`config.mk`:
```
export PLATFORM = asap7
export DESIGN_NAME = bnn_exec_unit_flat
export DESIGN_NICKNAME = d
export VERILOG_FILES = /design/src/rtl/bnn_exec_unit_if.sv /design/src/rtl/bnn_exec_unit.sv /design/src/flat_wrapper.sv
export SDC_FILE = /design/constraint.sdc
export NUM_CORES = 1
export LEC_CHECK = 0
export BUFFER_PORTS_ARGS = -buffer_cell BUFx3_ASAP7_75t_R
export CORE_MARGIN = 2
export CORE_UTILIZATION = 50
export CORNER = BC
export CTS_CLUSTER_DIAMETER = 50
export CTS_CLUSTER_SIZE = 40
export DETAILED_ROUTE_END_ITERATION = 8
export MAX_ROUTING_LAYER = M5
export PLACE_DENSITY = 0.85
export SYNTH_ARGS = -nofsm -noshare
export SYNTH_HDL_FRONTEND = slang
export SYNTH_SLANG_ARGS = --single-unit
```
`constraint.sdc`:
```
# times in ps, capacitances in fF
create_clock -name clk -period 1030 [get_ports clk]
set_clock_uncertainty 20 [all_clocks]
set_input_delay 103 -clock clk [delete_from_list [all_inputs] [get_ports clk]]
set_output_delay 103 -clock clk [all_outputs]
set_load 2 [all_outputs]
```
`src/rtl/bnn_exec_unit_if.sv`:
```
// BNN execute-unit bus: E-stage controls/operands in, stall and result out.
// The pipeline side uses the master modport, the execute unit the slave one.
interface bnn_exec_unit_if #(
    parameter int DATA_W = 32
);
    logic              start_E;
    logic              en_threshold_E;
    logic              ms_WE_E;
    logic              at_WE_E;
    logic [DATA_W-1:0] cfg_val_E;
    logic              flush_E;
    logic [DATA_W-1:0] opA_E;
    logic [DATA_W-1:0] opB_E;
    logic              busy;
    logic              result_valid;
    logic [DATA_W-1:0] result;

    modport master (
        output start_E, en_threshold_E, ms_WE_E, at_WE_E, cfg_val_E,
               flush_E, opA_E, opB_E,
        input  busy, result_valid, result
    );

    modport slave (
        input  start_E, en_threshold_E, ms_WE_E, at_WE_E, cfg_val_E,
               flush_E, opA_E, opB_E,
        output busy, result_valid, result
    );
endinterface

```
`src/rtl/bnn_exec_unit.sv`:
```
// Multi-cycle execute unit for the custom BNN instructions.
// Holds the matrix-size (ms) and activation-threshold (at) registers and
// computes a masked XNOR-popcount over CHUNK_W bits per RUN cycle.
// Optional feature macro: BNN_BIPOLAR_EN -- when defined, the non-threshold
// result is the signed bipolar dot product 2*acc - ms instead of acc.
module bnn_exec_unit #(
    parameter int DATA_W  = 32,
    parameter int CHUNK_W = 8
) (
    input  logic              clk,
    input  logic              reset,
    bnn_exec_unit_if.slave    bus
);
    localparam int NCH   = DATA_W / CHUNK_W;
    localparam int IDX_W = (NCH > 1) ? $clog2(NCH) : 1;
    localparam int ACC_W = $clog2(DATA_W + 1);
    localparam logic [5:0] MS_MAX = 6'(DATA_W);

    typedef enum logic [1:0] {S_IDLE, S_RUN, S_DONE} state_t;

    state_t              r_state;
    logic [5:0]          r_ms;
    logic [5:0]          r_at;
    logic [DATA_W-1:0]   r_x;
    logic [IDX_W-1:0]    r_idx;
    logic [IDX_W-1:0]    r_last;
    logic [ACC_W-1:0]    r_acc;
    logic                r_en_th;
    logic [DATA_W-1:0]   r_result;
    logic                r_result_valid;

    logic                w_cfg_wr;
    logic                w_cfg_acc;
    logic                w_start;
    logic [5:0]          w_cfg_v;
    logic [5:0]          w_cfg_ms;
    logic [5:0]          w_cfg_at;
    logic [DATA_W-1:0]   w_mask;
    logic [DATA_W-1:0]   w_x;
    logic [IDX_W-1:0]    w_last;
    logic [CHUNK_W-1:0]  w_chunk [NCH];
    logic [CHUNK_W-1:0]  w_sel;
    logic [ACC_W-1:0]    w_pop;
    logic [ACC_W-1:0]    w_acc_next;
    logic [DATA_W-1:0]   w_res_next;
    logic                w_unused_cfg;

    // Only the low six immediate bits carry configuration.
    assign w_cfg_v      = bus.cfg_val_E[5:0];
    assign w_unused_cfg = ^bus.cfg_val_E[DATA_W-1:6];

    // A config write wins over a start in the same cycle; a squashed
    // instruction commits nothing.
    assign w_cfg_wr  = bus.ms_WE_E | bus.at_WE_E;
    assign w_cfg_acc = (r_state == S_IDLE) & w_cfg_wr & ~bus.flush_E;
    assign w_start   = (r_state == S_IDLE) & bus.start_E & ~bus.flush_E & ~w_cfg_wr;

    // Matrix size of 0 is meaningless, so it saturates to the full width too.
    assign w_cfg_ms = ((w_cfg_v == 6'd0) || (w_cfg_v > MS_MAX)) ? MS_MAX : w_cfg_v;
    assign w_cfg_at = (w_cfg_v > MS_MAX) ? MS_MAX : w_cfg_v;

    // Shifting by the full width yields zero, so ms = DATA_W gives all ones.
    assign w_mask = ~({DATA_W{1'b1}} << r_ms);
    assign w_x    = ~(bus.opA_E ^ bus.opB_E) & w_mask;
    assign w_last = IDX_W'(((32'(r_ms) + CHUNK_W - 1) / CHUNK_W) - 1);

    generate
        for (genvar gi = 0; gi < NCH; gi++) begin : g_chunk
            assign w_chunk[gi] = r_x[gi*CHUNK_W +: CHUNK_W];
        end
    endgenerate

    assign w_sel = w_chunk[r_idx];

    // Popcount of the chunk currently being consumed.
    always_comb begin
        w_pop = '0;
        for (int i = 0; i < CHUNK_W; i++) begin
            w_pop = w_pop + ACC_W'(w_sel[i]);
        end
    end

    assign w_acc_next = r_acc + w_pop;

    // Final result formed from the accumulator including the last chunk.
    always_comb begin
        w_res_next = '0;
        if (r_en_th) begin
            w_res_next = {{(DATA_W-1){1'b0}}, (w_acc_next >= r_at)};
        end else begin
`ifdef BNN_BIPOLAR_EN
            w_res_next = (DATA_W'(w_acc_next) << 1) - DATA_W'(r_ms);
`else
            w_res_next = DATA_W'(w_acc_next);
`endif
        end
    end

    // Control FSM, configuration registers and registered result.
    always_ff @(posedge clk or posedge reset) begin
        if (reset) begin
            r_state        <= S_IDLE;
            r_ms           <= MS_MAX;
            r_at           <= 6'd0;
            r_x            <= '0;
            r_idx          <= '0;
            r_last         <= '0;
            r_acc          <= '0;
            r_en_th        <= 1'b0;
            r_result       <= '0;
            r_result_valid <= 1'b0;
        end else begin
            r_result_valid <= 1'b0;
            case (r_state)
                S_IDLE: begin
                    if (w_cfg_acc) begin
                        if (bus.ms_WE_E) r_ms <= w_cfg_ms;
                        if (bus.at_WE_E) r_at <= w_cfg_at;
                    end else if (w_start) begin
                        r_x     <= w_x;
                        r_last  <= w_last;
                        r_idx   <= '0;
                        r_acc   <= '0;
                        r_en_th <= bus.en_threshold_E;
                        r_state <= S_RUN;
                    end
                end
                S_RUN: begin
                    if (bus.flush_E) begin
                        r_acc   <= '0;
                        r_state <= S_IDLE;
                    end else begin
                        r_acc <= w_acc_next;
                        r_idx <= r_idx + 1'b1;
                        if (r_idx == r_last) begin
                            r_result       <= w_res_next;
                            r_result_valid <= 1'b1;
                            r_state        <= S_DONE;
                        end
                    end
                end
                S_DONE: begin
                    // The held instruction's start is ignored here.
                    if (bus.flush_E) r_acc <= '0;
                    r_state <= S_IDLE;
                end
                default: r_state <= S_IDLE;
            endcase
        end
    end

    // Stall covers the accepting cycle and every RUN cycle, never DONE.
    assign bus.busy         = w_start | (r_state == S_RUN);
    assign bus.result_valid = r_result_valid & ~bus.flush_E;
    assign bus.result       = r_result;
endmodule

```
`src/flat_wrapper.sv`:
```
// flat-port wrapper written by rule: the top's interface ports become plain ports
module bnn_exec_unit_flat 
#(
    parameter int DATA_W  = 32,
    parameter int CHUNK_W = 8
)
  (clk, reset, bus_start_E, bus_en_threshold_E, bus_ms_WE_E, bus_at_WE_E, bus_cfg_val_E, bus_flush_E, bus_opA_E, bus_opB_E, bus_busy, bus_result_valid, bus_result);
  bnn_exec_unit_if #(.DATA_W(DATA_W)) bus_i ();
  input  logic clk;
  input  logic reset;
  input wire logic [$bits(bus_i.start_E)-1:0] bus_start_E;
  input wire logic [$bits(bus_i.en_threshold_E)-1:0] bus_en_threshold_E;
  input wire logic [$bits(bus_i.ms_WE_E)-1:0] bus_ms_WE_E;
  input wire logic [$bits(bus_i.at_WE_E)-1:0] bus_at_WE_E;
  input wire logic [$bits(bus_i.cfg_val_E)-1:0] bus_cfg_val_E;
  input wire logic [$bits(bus_i.flush_E)-1:0] bus_flush_E;
  input wire logic [$bits(bus_i.opA_E)-1:0] bus_opA_E;
  input wire logic [$bits(bus_i.opB_E)-1:0] bus_opB_E;
  output wire logic [$bits(bus_i.busy)-1:0] bus_busy;
  output wire logic [$bits(bus_i.result_valid)-1:0] bus_result_valid;
  output wire logic [$bits(bus_i.result)-1:0] bus_result;
  assign bus_i.start_E = bus_start_E;
  assign bus_i.en_threshold_E = bus_en_threshold_E;
  assign bus_i.ms_WE_E = bus_ms_WE_E;
  assign bus_i.at_WE_E = bus_at_WE_E;
  assign bus_i.cfg_val_E = bus_cfg_val_E;
  assign bus_i.flush_E = bus_flush_E;
  assign bus_i.opA_E = bus_opA_E;
  assign bus_i.opB_E = bus_opB_E;
  assign bus_busy = bus_i.busy;
  assign bus_result_valid = bus_i.result_valid;
  assign bus_result = bus_i.result;
  bnn_exec_unit #(.DATA_W(DATA_W), .CHUNK_W(CHUNK_W)) u_core (.clk(clk), .reset(reset), .bus(bus_i));
endmodule
```
==> flow_metrics.py <==
metrics = {
    "sta": {
        "holdWs_ps": 17.3,
        "tightest_slew_ps": 231,
        "period_minus_slack_ps": 708,
        "setup_viol": 0,
        "hold_viol": 0,
        "rsz0062_at_grt": "false",
        "slew_headroom_pct": 27.7,
        "fin_ws_ps": 322,
        "tns_ps": 0,
        "fmax_mhz": 1410,
        "report.final.slew_viol_count": 0,
        "period_share_pct": 68.7,
    },
    "cells_and_area": {
        "seq_area_um2": 24.3,
        "num_antenna_cells": 0,
        "multiInputGateArea_um2": 34.9,
        "nFillCells": 616,
        "fin_nets": 696,
        "drive_gt1_share_pct": 36.6,
        "area.growth.synth_to_final_pct": 18.3,
    },
    "synth": {
        "yosysTopAreaCell": "DFFASRHQNx1",
        "yosys_warnings": 1,
        "syn_area_um2": 64.6,
        "synth_common_cells": "DFFASRHQNx1, BUFx2, AO21x1, INVx1, XOR2x2",
        "ys_types": 39,
        "async_reset_ff_share_pct": 100,
        "synth.top_cell.area_share_pct": 37.5,
        "synth_area_per_cell_um2": 0.142,
        "ys_seq_area_share_pct": 37.5,
        "ys_ff_latch": 64,
        "synth_area_leaders": "DFFASRHQNx1, XOR2x2, BUFx2",
        "postSynthCellCount": 454,
        "synth_ff_type": "DFFASRHQNx1",
        "synth_most_common_cell": "DFFASRHQNx1",
    },
    "die": {
        "start_util_pct": 51.7,
        "core_um2": 125,
        "die_y_um": 15.4,
        "dieArea_um2": 236,
        "ios": 137,
        "die_w_um": 15.4,
        "rows": 41,
    },
    "global_route": {
        "grtUsagem3_pct": 13.6,
        "grt_use_m2_pct": 14.0,
        "grt_pass1_wl_mm": 2.15,
        "grt-busiest-layer": "M2",
        "grt_max_degree": 65,
        "grtUsageTotal_pct": 9.30,
        "grt_util_m4_pct": 2.62,
        "grt_overflow": 0,
        "grt_pass1_vias": 4469,
    },
    "hold_path": {
        "hold_class": "reg -> reg",
    },
    "clocking": {
        "clkTransAtPathRegs_ps": 16,
        "cts_hold_buffers": 0,
        "cts_tree": "built",
        "cts_max_path_buffers": 2,
        "cts_setup_buffers": 0,
        "cts.sinks": 64,
        "cts_repair_resize_count": 0,
        "htreeDepth": 3,
        "cts_root_buf": "BUFx4",
        "clock_latency_ps": 47,
        "cts-buffers-inserted": 9,
    },
    "place": {
        "portBuffers": 84,
        "place_hpwl_mm": 1.11,
        "detailedPlace.worstSlack_ps": 330,
        "gp_congestion": 0.621,
    },
    "drt": {
        "drt-initial-drc-count": 123,
        "wire_per_inst_um": 2.02,
        "via_count": 4528,
        "drt_first_pass_iters": 4,
        "antenna_left": 0,
        "drt-total-wl_mm": 1.37,
        "drcViolationCount": 0,
        "viasPerCell": 6.71,
    },
    "run_status": {
        "status": "completed",
    },
    "critical_path": {
        "critical_path_class": "reg -> reg",
        "crit_required_ps": 1042,
        "crit_fanout": 27,
        "cp.arrival_ps": 720,
        "startpoint_type": "flip-flop",
        "crit_path_end_kind": "flip-flop",
    },
    "job": {
        "drv_cap": 0,
    },
    "power": {
        "powerDensity_mw_per_mm2": 9530,
        "total_power_uw": 729,
        "max-vdd-ir-drop_v": 0.00704,
        "power.leakage_uw": 0.0404,
    },
}
==> power by group <==
part           internal, uW  switching (uW)  leakage [uW]  total (uW)
combinational           245             257        0.0317         502
sequential              113            35.0       0.00712         148
clock                  44.1            34.6       0.00163        78.7
==> cell families after synthesis <==
| family | Yosys count | synth area share [%] |
|---|---|---|
| compound gates | 125 | 22.6 |
| buf+inv | 85 | 8.39 |
| other cells | 2 | 0.135 |
| fa+ha+maj | 9 | 2.39 |
| simple gates | 122 | 17.2 |
| xor+xnor | 47 | 11.8 |
| flops | 64 | 37.5 |
==> cell usage in the layout, fill, tap and decap left out, types with 21 or more instances in the layout <==
master,Yosys,layout
DFFASRHQNx1,64,64
TIEHIx1,1,64
OAI21x1,25,25
NOR2x1,21,21
TIELOx1,1,26
AND2x2,27,27
BUFx3,1,85
XOR2x2,28,28
INVx1,33,32
AO21x1,38,38
==> per-stage QoR <==
| stage | util [%] | area (um^2) | instances |
|---|---|---|---|
| after CTS | 61.2 | 76.5 | 675 |
| after floorplan | - | 68.5 | 542 |
| final | 61.2 | 76.5 | 675 |
| after global routing | 61.2 | 76.5 | 675 |
| after global placement | 59.6 | 74.5 | 659 |
| after detailed placement | 59.6 | 74.5 | 659 |
==> critical path, cell delays in order, from the launching register on <==
cell and delay (ps):
DFFASRHQNx1 103, INVx3 47, AO211x2 35, AND2x2 16, XNOR2x2 26, FAx1 50
INVx1 14, FAx1 61, FAx1 86, OA21x2 29, FAx1 71, OA211x2 40
AO21x1 18, MAJx2 21, MAJx2 20, MAJx2 21, AOI22x1 10
==> final cells by class <==
type / instances / share of cell area [%]
clock inverter: 3 / 0.324
inverter: 35 / 2.08
tap: 82 / 3.13
clock buffer: 13 / 2.27
timing repair buffer: 85 / 9.72
sequential: 64 / 31.7
tie: 90 / 5.15
multi-input combinational: 303 / 45.6
==> sequential cells by signal, indices dropped and copies added (netlist names), 2 cells and up <==
signal / cells
u_core.bus.result: 6
u_core.r_acc: 6
u_core.r_at: 6
u_core.r_idx: 2
u_core.r_last: 2
u_core.r_ms: 6
u_core.r_state: 2
u_core.r_x: 32
==> path summary, 6_finish.rpt <==
| path | startpoint | end | depth (start not counted) | slack, ps |
|---|---|---|---|---|
| hold / removal | u_core.r_x[1] | u_core.r_x[1] | 1 | 17 |
| min in group asynchronous | reset | u_core.r_at[2] | 2 | 69 |
| max in group asynchronous | reset | u_core.r_ms[5] | 2 | 825 |
| setup reg to reg | u_core.r_idx[0] | u_core.bus.result[0] | 16 | 322 |
| hold reg to reg | u_core.r_x[1] | u_core.r_x[1] | 1 | 17 |
| setup / recovery | u_core.r_idx[0] | u_core.bus.result[0] | 16 | 322 |
==> metal layers <==
metal | part of all wire [%] | wire length, um | up-vias
M7 | 0 | 0 | -
M6 | 0 | 0 | 0
M5 | 9.5 | 129 | 0
M4 | 13 | 171 | 79
M3 | 47 | 643 | 341
M2 | 31 | 421 | 2422
M1 | - | - | 1686
Power figures use the tool's default switching activity.
